$ cat src/rtl/k423_defines.svh
// rtl/k423_defines.svh - core-wide width and reset-address constants
`ifndef K423_DEFINES_SVH
`define K423_DEFINES_SVH

`define CORE_ADDR_W 32
`define CORE_INST_W 32
`define IF_RST_PC   32'h8000_0000

`endif

$ cat src/rtl/k423_if_stage_pkg.sv
// rtl/k423_if_stage_pkg.sv - shared constants and helpers for the k423 fetch stage
//
// Purpose: widths derived from the core defines, the sequential fetch step and
// a word-alignment helper used when loading redirect targets.
`include "k423_defines.svh"

package k423_if_stage_pkg;

  localparam int IF_ADDR_W = `CORE_ADDR_W;
  localparam int IF_INST_W = `CORE_INST_W;

  // Fetch always advances by one 32-bit instruction word.
  localparam logic [IF_ADDR_W-1:0] IF_PC_STEP = IF_ADDR_W'(4);

  // Clear the byte-offset bits so every request is word aligned.
  function automatic logic [IF_ADDR_W-1:0] if_word_align(input logic [IF_ADDR_W-1:0] a);
    return a & ~IF_ADDR_W'(3);
  endfunction

endpackage

$ cat src/rtl/k423_if_stage.sv
// rtl/k423_if_stage.sv - k423 instruction-fetch stage with in-order fetch buffer
//
// Purpose: holds the fetch PC, issues word-aligned requests to instruction
// memory, tracks in-flight and returned instructions in a DEPTH-entry buffer
// (allocate at tail, fill at fill pointer, pop at head) and presents
// {pc, inst} to decode. Redirects from execute flush the buffer; responses
// still owed for flushed requests are counted and discarded on arrival.
//
// Ports:
//   clk_i, rst_i                      clock, synchronous active-high reset
//   imem_req_vld_o/_rdy_i/_addr_o     fetch request handshake and address
//   imem_rsp_vld_i/_inst_i            in-order memory response (no back-pressure)
//   ex_redirect_vld_i/_pc_i           taken branch/jump from execute
//   if_stage_vld_o, id_stage_rdy_i    handshake toward decode
//   if_pc_o, if_inst_o                head instruction and its PC
`include "k423_defines.svh"

module k423_if_stage
  import k423_if_stage_pkg::*;
#(
  parameter logic [`CORE_ADDR_W-1:0] RST_PC = `IF_RST_PC,
  parameter int                      DEPTH  = 2
) (
  input  logic                    clk_i,
  input  logic                    rst_i,
  output logic                    imem_req_vld_o,
  input  logic                    imem_req_rdy_i,
  output logic [`CORE_ADDR_W-1:0] imem_req_addr_o,
  input  logic                    imem_rsp_vld_i,
  input  logic [`CORE_INST_W-1:0] imem_rsp_inst_i,
  input  logic                    ex_redirect_vld_i,
  input  logic [`CORE_ADDR_W-1:0] ex_redirect_pc_i,
  output logic                    if_stage_vld_o,
  input  logic                    id_stage_rdy_i,
  output logic [`CORE_ADDR_W-1:0] if_pc_o,
  output logic [`CORE_INST_W-1:0] if_inst_o
);

  localparam int PTR_W = $clog2(DEPTH);
  localparam int CNT_W = $clog2(DEPTH + 1);
  localparam int OCC_W = CNT_W + 1;

  typedef struct packed {
    logic [`CORE_ADDR_W-1:0] pc;
    logic [`CORE_INST_W-1:0] inst;
    logic                    done;
  } entry_t;

  entry_t                  r_buf [DEPTH];
  logic [`CORE_ADDR_W-1:0] r_pc;
  logic [PTR_W-1:0]        r_head;
  logic [PTR_W-1:0]        r_fill;
  logic [PTR_W-1:0]        r_tail;
  logic [CNT_W-1:0]        r_cnt;
  logic [CNT_W-1:0]        r_unfilled;
  logic [CNT_W-1:0]        r_drop;

  logic [OCC_W-1:0]        w_occ;
  logic                    w_alloc;
  logic                    w_fill;
  logic                    w_discard;
  logic                    w_pop;

  // Flushed-but-owed responses still occupy memory slots, so they count
  // against the buffer capacity until they have drained.
  assign w_occ = {1'b0, r_cnt} + {1'b0, r_drop};

  assign imem_req_vld_o  = ~rst_i & ~ex_redirect_vld_i & (w_occ < OCC_W'(DEPTH));
  assign imem_req_addr_o = r_pc;

  assign if_stage_vld_o  = r_buf[r_head].done & (r_cnt != '0) & ~ex_redirect_vld_i;
  assign if_pc_o         = r_buf[r_head].pc;
  assign if_inst_o       = r_buf[r_head].inst;

  assign w_alloc   = imem_req_vld_o & imem_req_rdy_i;
  assign w_discard = imem_rsp_vld_i & (r_drop != '0);
  assign w_fill    = imem_rsp_vld_i & (r_drop == '0);
  assign w_pop     = if_stage_vld_o & id_stage_rdy_i;

  always_ff @(posedge clk_i) begin
    if (rst_i) begin
      r_pc       <= RST_PC;
      r_head     <= '0;
      r_fill     <= '0;
      r_tail     <= '0;
      r_cnt      <= '0;
      r_unfilled <= '0;
      r_drop     <= '0;
      for (int i = 0; i < DEPTH; i++) begin
        r_buf[i] <= '0;
      end
    end else if (ex_redirect_vld_i) begin
      // Every outstanding request becomes a response to throw away; one of
      // them may be arriving right now and is consumed in this cycle.
      r_pc       <= if_word_align(ex_redirect_pc_i);
      r_head     <= '0;
      r_fill     <= '0;
      r_tail     <= '0;
      r_cnt      <= '0;
      r_unfilled <= '0;
      r_drop     <= r_drop + r_unfilled - CNT_W'(imem_rsp_vld_i);
      for (int i = 0; i < DEPTH; i++) begin
        r_buf[i].done <= 1'b0;
      end
    end else begin
      // Tail and fill never coincide on the same cycle: that would need
      // DEPTH unfilled entries, in which case no request can be issued.
      if (w_alloc) begin
        r_buf[r_tail].pc   <= r_pc;
        r_buf[r_tail].done <= 1'b0;
        r_tail             <= r_tail + PTR_W'(1);
        r_pc               <= r_pc + IF_PC_STEP;
      end
      if (w_fill) begin
        r_buf[r_fill].inst <= imem_rsp_inst_i;
        r_buf[r_fill].done <= 1'b1;
        r_fill             <= r_fill + PTR_W'(1);
      end
      if (w_pop) begin
        r_head <= r_head + PTR_W'(1);
      end
      if (w_discard) begin
        r_drop <= r_drop - CNT_W'(1);
      end
      r_cnt      <= r_cnt + CNT_W'(w_alloc) - CNT_W'(w_pop);
      r_unfilled <= r_unfilled + CNT_W'(w_alloc) - CNT_W'(w_fill);
    end
  end

endmodule

$ cat config.mk
export PLATFORM = asap7
export DESIGN_NAME = k423_if_stage
export DESIGN_NICKNAME = d
export VERILOG_FILES = /design/src/rtl/k423_if_stage_pkg.sv /design/src/rtl/k423_if_stage.sv
export VERILOG_INCLUDE_DIRS = /design/src /design/src/rtl
export SDC_FILE = /design/constraint.sdc
export NUM_CORES = 1
export LEC_CHECK = 0
export BUFFER_PORTS_ARGS = -buffer_cell BUFx3_ASAP7_75t_R
export CELL_PAD_IN_SITES_DETAIL_PLACEMENT = 0
export CELL_PAD_IN_SITES_GLOBAL_PLACEMENT = 2
export CORE_MARGIN = 1
export CORE_UTILIZATION = 36
export CORNER = TC
export DETAILED_ROUTE_END_ITERATION = 7
export PLACE_DENSITY = 0.91
export REMOVE_ABC_BUFFERS = 1
export SYNTH_ARGS = -nofsm -noshare
export SYNTH_HDL_FRONTEND = slang
export SYNTH_SLANG_ARGS = --single-unit
$ cat constraint.sdc
# times in ps, capacitances in fF
create_clock -name clk_i -period 390 [get_ports clk_i]
set_input_delay 78 -clock clk_i [delete_from_list [all_inputs] [get_ports clk_i]]
set_output_delay 78 -clock clk_i [all_outputs]
set_load 2 [all_outputs]
==> results of run 1 <==
[report_power, final]
part           switching, mW  leakage [nW]  internal (mW)
Sequential            0.0229          36.8          0.535
Combinational         0.0834           102         0.0921
Clock                  0.201          8.04          0.267
Total                  0.307           147          0.894
[through the flow]
step / area, sq um / util [%]
2_1_floorplan: 115 / -
3_3_place_gp: 137 / 40.5
3_5_place_dp: 137 / 40.5
4_1_cts: 143 / 42.2
5_1_grt: 143 / 42.4
6_report: 143 / 42.4
[worst register-to-register path, stage delays in order, from the launching register on]
cell      delay (ps)
DFFHQNx1          77
OR4x1             62
OR4x1             67
OR2x2             41
OR5x1             51
NAND3x1           17
[cell type report]
cell class	instances	share of cell area [%]
flip-flops and latches	166	33.8
inverters	138	4.21
repair buffers	199	12.7
well taps	136	2.77
clock inverters	7	0.458
tie cells	4	0.122
clock buffers	25	3.42
multi-input cells	599	42.5
[cells by family after synthesis]
group | share of synthesized area [%]
other cells | 0.0356
buf+inv | 11.5
compound gates | 28.4
xor+xnor | 1.05
simple gates | 19.6
flops | 39.4
[state kept, by name, indices dropped and copies added, names as in the netlist, named ones only]
name and flops:
imem_req_addr_o 30, r_buf 126, r_cnt 2, r_drop 2, r_fill 1, r_head 1, r_tail 1, r_unfilled 2
[per-layer routing]
metal	vias to the layer above	routed length, um
M7	-	0
M6	0	0
M5	2	85
M4	91	264
M3	453	1260
M2	4741	1090
M1	3585	-
[cell usage in the layout, fill, tap and decap left out, drive strengths merged, types with 19 or more instances in the layout]
cell	synthesis	routed
DFFHQN	166	166
OR3	105	105
INV	138	145
AND2	19	19
AO21	47	47
NOR2	25	25
OAI21	103	103
OA21	121	121
NAND2	75	75
BUF	105	224
AO32	24	24
[timing repair]
item | 4_1_cts | 5_1_grt
endpoints found under the hold margin | 0 | 0
hold buffers | 0 | 0
gates resized for setup | 0 | 12
endpoints found under the setup margin | 0 | 40
[worst max-delay path by stage]
stage	depth (start not counted)	from	end
after global placement	7	imem_rsp_vld_i	r_buf[1][15]
after CTS	4	flip-flop	if_pc_o[6]
final	4	flip-flop	if_inst_o[0]
after detailed placement	7	imem_rsp_vld_i	r_buf[1][15]
after floorplan	4	flip-flop	r_cnt[0]
after global routing	4	flip-flop	if_pc_o[11]
==> out/results.tsv, run 1 <==
metric	value	unit
Reg-to-Reg Start	imem_req_addr_o[3]	
CTS H-tree depth	4	
Critical R2R Capture	imem_req_addr_o[28]	
post-synthesis async set-or-reset flop share	0	%
core area	338	sq um
post-synth top area cell	DFFHQNx1	
CP Cell Sequence	BUFx10 > NAND2x1 > OA21x2 > BUFx3	
DIE HEIGHT	20.5	um
CTS tree	done	
class of the worst hold path	input port to flip-flop	
register area	48.4	sq um
CP max stage cell	DFFHQNx3	
Worst-path clk slew	18	ps
Max-cap violations	0	
DIE AREA	420	sq um
ys flop type	DFFHQNx1	
IO Pins	168	
flops & latches, synth	166	
top cell type's share of synthesized area	39.4	%
wirelength, routed	2700	um
status	completed	
Slew @ Worst Pin	174	ps
CP startpoint kind	flip-flop	
GR Util M3	15.2	%
M4 usage	2.78	%
slowest stage delay, CP	77	ps
TNS Setup	0	ps
first drt pass iteration count	4	
GR Layer Usage M2	18.4	%
CTS Root Cell	BUFx4	
Fin. Hold Viols	0	
Post-CTS Setup Repair Bufs	0	
final net count	1195	
Rel. slew slack	45.8	%
Final Worst Setup Slack	8.17	ps
Post-Layout Cell Count	1274	
CP Data Required Time	312	ps
crit path time final	382	ps
Num Clock Sinks	166	
Post-Synthesis Cells	1009	
vias per cell	6.96	
VDD IR max	3.34	mV
# fillers	1711	
RSZ-0062 raised after global routing	yes	
crit path buf inv count	2	
Hold Path Depth	2	
max-slew violation count	0	
CP max FO	56	
Clock Path Buffers	2	
Overflow after GRT	0	
Crit path arrival time	304	ps
mean post-synth cell area	0.122	sq um
Synth area leaders	DFFHQNx1, OA21x2, OAI21x1, OR3x1, BUFx2	
Setup Viol. Count Final	0	
FF-to-FF path depth	5	
DR DRC count	0	
multi-input combinational cell area	60.9	sq um
routed vias	8872	
Power Dens Cells	8380	nW/um^2
diode count	0	
Pwr Total	1.20	mW
DP Cell Count	1242	
CP Capture Type	output pin	
largest net degree at the start of global routing	102	
total track usage	7.90	%
Crit Path Category	flip-flop to output pin	
Routed WL per cell	2.12	um
share of layout cells above drive strength 1	35.2	%
R2R setup slack	59	ps
crit-path leading delay family	flip-flops	
worst skew pair latency	86	ps
Lkg Pwr	147	nW
pre-CTS setup slack	46.5	ps
Fin Hold WS	12.4	ps
synth unique cells	32	
Starting Density	36.4	%
Final GP Congestion	0.542	
Layout area overhead	16.5	%
Post-synth top cells	DFFHQNx1, INVx1, OA21x2	
Hold Path End	r_buf[0][30]	
CTS Buf Count	17	
clk_skew	5.95	ps
fin crit share	97.9	%
Max Clock Freq	2.62	GHz
vias in the first global route	8155	
Synth Warn #	1	
antenna viol nets, final	0	
Initial DRC Count	242	
hold wc startpoint	imem_rsp_inst_i[29]	
num rows	68	
Port Buffers	161	
dpl hpwl	1920	um
first-pass GRT wire length	4170	um
most numerous cell in the Yosys netlist	DFFHQNx1	
grt peak-use layer	M2	
Mapped Area	123	sq um
Die X	20.5	um
Seq/Total Area, Yosys	39.4	%
No activity file was read; power rests on OpenSTA's default activity.
==> run 2, diff against run 1 <==
--- a/config.mk
+++ b/config.mk
@@ -10,10 +10,10 @@
 export CELL_PAD_IN_SITES_DETAIL_PLACEMENT = 0
 export CELL_PAD_IN_SITES_GLOBAL_PLACEMENT = 2
 export CORE_MARGIN = 1
-export CORE_UTILIZATION = 36
+export CORE_UTILIZATION = 39
 export CORNER = TC
 export DETAILED_ROUTE_END_ITERATION = 7
-export PLACE_DENSITY = 0.91
+export PLACE_DENSITY = 0.95
 export REMOVE_ABC_BUFFERS = 1
 export SYNTH_ARGS = -nofsm -noshare
 export SYNTH_HDL_FRONTEND = slang
==> constraint.sdc (replaced) <==
# times in ps, capacitances in fF
create_clock -name clk_i -period 470 [get_ports clk_i]
set_input_delay 94 -clock clk_i [delete_from_list [all_inputs] [get_ports clk_i]]
set_output_delay 94 -clock clk_i [all_outputs]
set_load 2 [all_outputs]
==> out/results.tsv, run 2 (synthesis gave the netlist of run 1 again) <==
metric	value	unit	change
CP Data Required Time	376	ps	+64 ps
final net count	1174		-1.8%
Post-Layout Cell Count	1245		-2.3%
CTS tree	done		
Port Buffers	161		unchanged
worst skew pair latency	86	ps	about the same
vias in the first global route	7965		-2.3%
class of the worst hold path	input port to flip-flop		
TNS Setup	0	ps	unchanged
FF-to-FF path depth	6		+1
dpl hpwl	1790	um	-6.5%
most frequent cells in the layout	BUFx3, DFFHQNx1, INVx1		
total track usage	8.16	%	+0.26 points
hold wc startpoint	imem_rsp_inst_i[28]		
most common cell after layout, fill and taps aside	BUFx3		
R2R setup slack	97	ps	+39 ps
Slew @ Worst Pin	270	ps	+96.1 ps
core area	311	sq um	-8.1%
Layout area overhead	15.3	%	
Initial DRC Count	168		-31%
CP startpoint kind	flip-flop		
DP Cell Count	1215		-2.2%
largest net degree at the start of global routing	119		+17%
Resized Gates After CTS	0		unchanged
Fin. Hold Viols	0		unchanged
Final GP Congestion	0.532		-1.9%
fin crit share	93.1	%	
Worst-path clk slew	20	ps	+2 ps
CTS Buf Count	17		unchanged
max FFs per register	126		unchanged
Final Worst Setup Slack	32.5	ps	+24.3 ps
VDD IR max	2.40	mV	-28%
Post-CTS Setup Repair Bufs	0		unchanged
Max-cap violations	0		unchanged
vias per cell	7.04		+1.1%
post-layout util	45.6	%	+3.3 points
antenna viol nets, final	0		unchanged
Critical R2R Capture	r_buf[1][46]		
Die X	19.8	um	-3.5%
status	completed		
pre-CTS setup slack	89.8	ps	+43.2 ps
cts hold-fix bufs	0		unchanged
CTS H-tree depth	4		unchanged
Hold Path End	r_buf[0][29]		
Rel. slew slack	15.8	%	-30 points
Power Dens Cells	7490	nW/um^2	-11%
CP Capture Type	output pin		
Setup Viol. Count Final	0		unchanged
first-pass GRT wire length	4080	um	-2.2%
RSZ-0062 raised after global routing	no		
Overflow after GRT	0		unchanged
DR DRC count	0		unchanged
Hold Path Depth	2		unchanged
crit path time final	438	ps	
DIE HEIGHT	19.8	um	-3.5%
wirelength, routed	2630	um	-2.5%
max-slew violation count	0		unchanged
first drt pass iteration count	4		unchanged
largest reg by FF count	r_buf		
CTS Root Cell	BUFx4		
DIE AREA	390	sq um	-7.0%
Crit Path Category	flip-flop to output pin		
share of layout cells above drive strength 1	33.1	%	-2.1 points
routed vias	8768		-1.2%
Num Clock Sinks	166		unchanged
Max Clock Freq	2.29	GHz	
Crit path arrival time	344	ps	+40 ps
num rows	65		-4.4%
Clock Path Buffers	2		unchanged
Starting Density	39.6	%	+3.2 points
IO Pins	168		unchanged
diode count	0		unchanged
Routed WL per cell	2.11	um	-0.25%
Lkg Pwr	144	nW	-2.5%
clk_skew	6.96	ps	+1.01 ps
CP max FO	118		+110%
Reg-to-Reg Start	r_drop[1]		
==> run 2: worst max path at each step <==
stage	startpoint	end	slack [ps]
2_1_floorplan	flip-flop	r_cnt[0]	-186
3_3_place_gp	rst_i	r_buf[1][43]	92
3_5_place_dp	rst_i	r_buf[1][43]	90
4_1_cts	flip-flop	if_stage_vld_o	32
5_1_grt	flip-flop	if_inst_o[7]	18
6_report	flip-flop	if_stage_vld_o	32
==> run 2: stage by stage <==
stage	cell area (sq um)	hold slack, ps	power (mW)
after CTS	142	26.3	1.07
after detailed placement	135	61.9	0.619
final	142	27.2	1.06
after global routing	142	20.8	1.09
after floorplan	115	58.3	0.563
after global placement	135	61.8	0.619
==> run 2: area by class of cell <==
class,count,area (sq um)
fillers,1652,169
clock buffers,23,5.99
multi-input cells,599,60.4
inverters,138,6.04
tie cells,4,0.175
well taps,130,3.79
clock inverters,7,1.12
repair buffers,178,15.9
flip-flops and latches,166,48.4
==> run 2: where the power goes <==
| part | switching (mW) | leakage (nW) | internal [mW] | total (mW) |
|---|---|---|---|---|
| registers | 0.0224 | 36.8 | 0.443 | 0.466 |
| clock network | 0.174 | 10.2 | 0.285 | 0.459 |
| logic | 0.0644 | 96.6 | 0.0734 | 0.138 |
| total | 0.261 | 144 | 0.801 | 1.06 |
==> run 2: critical path, cell delays in order (launching register included) <==
cell and delay (ps):
DFFHQNx3 88, BUFx10 57, OA211x2 65, BUFx3 24
==> run 2: routing by layer <==
layer  up-vias  track usage (%)  routed length [um]
M1        3541                -                   -
M4          83             2.61                 244
M5           0             1.63                  71
M3         459             15.9                1220
M6           0                0                   0
M7           -                0                   0
M2        4685             19.6                1090
==> run 3, diff against run 2 <==
--- a/config.mk
+++ b/config.mk
@@ -13,6 +13,7 @@
 export CORE_UTILIZATION = 39
 export CORNER = TC
 export DETAILED_ROUTE_END_ITERATION = 7
+export GPL_TIMING_DRIVEN = 0
 export PLACE_DENSITY = 0.95
 export REMOVE_ABC_BUFFERS = 1
 export SYNTH_ARGS = -nofsm -noshare
==> out/results.tsv, run 3 (synthesis gave the netlist of run 1 again) <==
metric	value	unit	change
final non-filler cell area	144	sq um	+1.6%
routed vias	8858		+1.0%
Fin. Hold Viols	0		unchanged
most frequent cells in the layout	DFFHQNx1, BUFx3, INVx1		
clk_skew	6.11	ps	-0.850 ps
crit path time final	445	ps	+7.79 ps
num rows	65		unchanged
CTS H-tree depth	4		unchanged
post-layout util	46.4	%	+0.73 points
slowest stage delay, CP	101	ps	+13 ps
DIE HEIGHT	19.8	um	unchanged
VDD IR max	2.35	mV	-2.1%
WL M4	252	um	+3.3%
total track usage	8.18	%	+0.025 points
crit path buf inv count	4		+2
Max Clock Freq	2.25	GHz	-1.8%
Starting Density	39.6	%	unchanged
CP startpoint kind	input port		
CP max FO	52		-56%
Slew @ Worst Pin	236	ps	-33.8 ps
max FFs per register	126		unchanged
DIE AREA	390	sq um	unchanged
vias in the first global route	8105		+1.8%
DP Area	137	sq um	+1.8%
Routed WL per cell	2.13	um	+1.0%
final net count	1175		+0.085%
Crit path arrival time	507	ps	+164 ps
diode count	0		unchanged
most common cell after layout, fill and taps aside	DFFHQNx1		
DR DRC count	0		unchanged
M2 wire length	1100	um	+0.37%
CP Cell Sequence	BUFx3 > NOR2x1 > AND3x2 > NAND2x2 > BUFx6f > BUFx6f > BUFx6f > OAI21x1		
CTS Buf Count	17		unchanged
CTS tree	done		
Overflow after GRT	0		unchanged
Layout area overhead	17.2	%	
first drt pass iteration count	4		unchanged
max-slew violation count	0		unchanged
class of the worst hold path	input port to flip-flop		
vias per cell	7.10		+0.78%
M3 WL post-DR	1240	um	+1.6%
first-pass GRT wire length	4110	um	+0.54%
crit-path leading delay family	simple AND/OR/NAND/NOR gates		
most frequent CP cell	BUFx6f		
DP Cell Count	1215		unchanged
RSZ-0062 raised after global routing	no		
Power Dens Cells	7080	nW/um^2	-5.5%
Clock Path Buffers	2		unchanged
Rel. slew slack	26.3	%	+11 points
Setup Viol. Count Final	0		unchanged
Worst-path clk slew	18	ps	-2 ps
Final GP Congestion	0.536		+0.75%
cts hold-fix bufs	0		unchanged
worst skew pair latency	85	ps	about the same
TNS Setup	0	ps	unchanged
largest net degree at the start of global routing	53		-55%
IO Pins	168		unchanged
antenna viol nets, final	0		unchanged
wirelength, routed	2660	um	+1.3%
Initial DRC Count	249		+48%
dpl hpwl	1800	um	+0.41%
core area	311	sq um	unchanged
Crit Path Category	input port to flip-flop		
fin crit share	94.7	%	+1.7 points
Fin Hold WS	28.3	ps	+1.10 ps
largest reg by FF count	r_buf		
Lkg Pwr	150	nW	+4.4%
share of layout cells above drive strength 1	33.5	%	+0.45 points
CP Data Required Time	532	ps	+156 ps
Die X	19.8	um	unchanged
Num Clock Sinks	166		unchanged
CP max stage cell	AND3x2		
Post-Layout Cell Count	1248		+0.24%
Post-CTS Setup Repair Bufs	0		unchanged
status	completed		
Max-cap violations	0		unchanged
CTS Root Cell	BUFx4		
CP Capture Type	flip-flop		
Port Buffers	161		unchanged
-- run 3: changes by cell type in the layout (fill, tap and decap cells not counted), sizes merged --
cell,before,now
BUF,201,202
CKINVDC,2,3
NAND3,2,3
-- run 3: routing by layer --
metal,vias to the layer above,global-route usage [%],part of all wire [%]
M3,480,16.2,47
M2,4749,19.2,41
M4,82,2.86,9.5
M6,0,0,0
M5,0,1.58,2.8
M1,3547,-,-
M7,-,0,0
-- run 3: through the flow --
stage / power [mW] / setup slack (ps)
after floorplan: 0.563 / -186
after CTS: 1.03 / 17.0
after detailed placement: 0.622 / -201
after global routing: 1.05 / 12.8
final: 1.02 / 24.7
after global placement: 0.618 / -361
-- run 3: final timing paths --
kind | endpoint | depth (start not counted) | start | slack [ps]
min reg2reg | r_buf[0][64] | 1 | imem_req_addr_o[31] | 57
min | r_buf[0][16] | 2 | imem_rsp_inst_i[15] | 28
max | r_buf[0][51] | 8 | ex_redirect_vld_i | 25
max reg2reg | r_buf[0][51] | 7 | r_drop[1] | 73
-- run 3: report_power, final --
part	internal, mW	total, mW	switching [mW]
logic	0.0769	0.142	0.0652
clock network	0.238	0.412	0.174
registers	0.443	0.466	0.0223
total	0.758	1.02	0.262
-- run 3: cell type report --
type                       count  area (sq um)
inverter                     138          6.04
tie                            4         0.175
clock buffer                  24          5.10
timing repair buffer         178          18.3
multi-input combinational    600          60.8
clock inverter                 8          1.46
tap                          130          3.79
sequential                   166          48.4
fill                        1624           167
-- run 3: what timing repair did --
action / 4_1_cts / 5_1_grt
setup endpoints to repair: 47 / 33
resized for setup: 3 / 1
hold endpoints to repair: 0 / 0
pin swaps: 0 / 1
gates cloned: 0 / 1
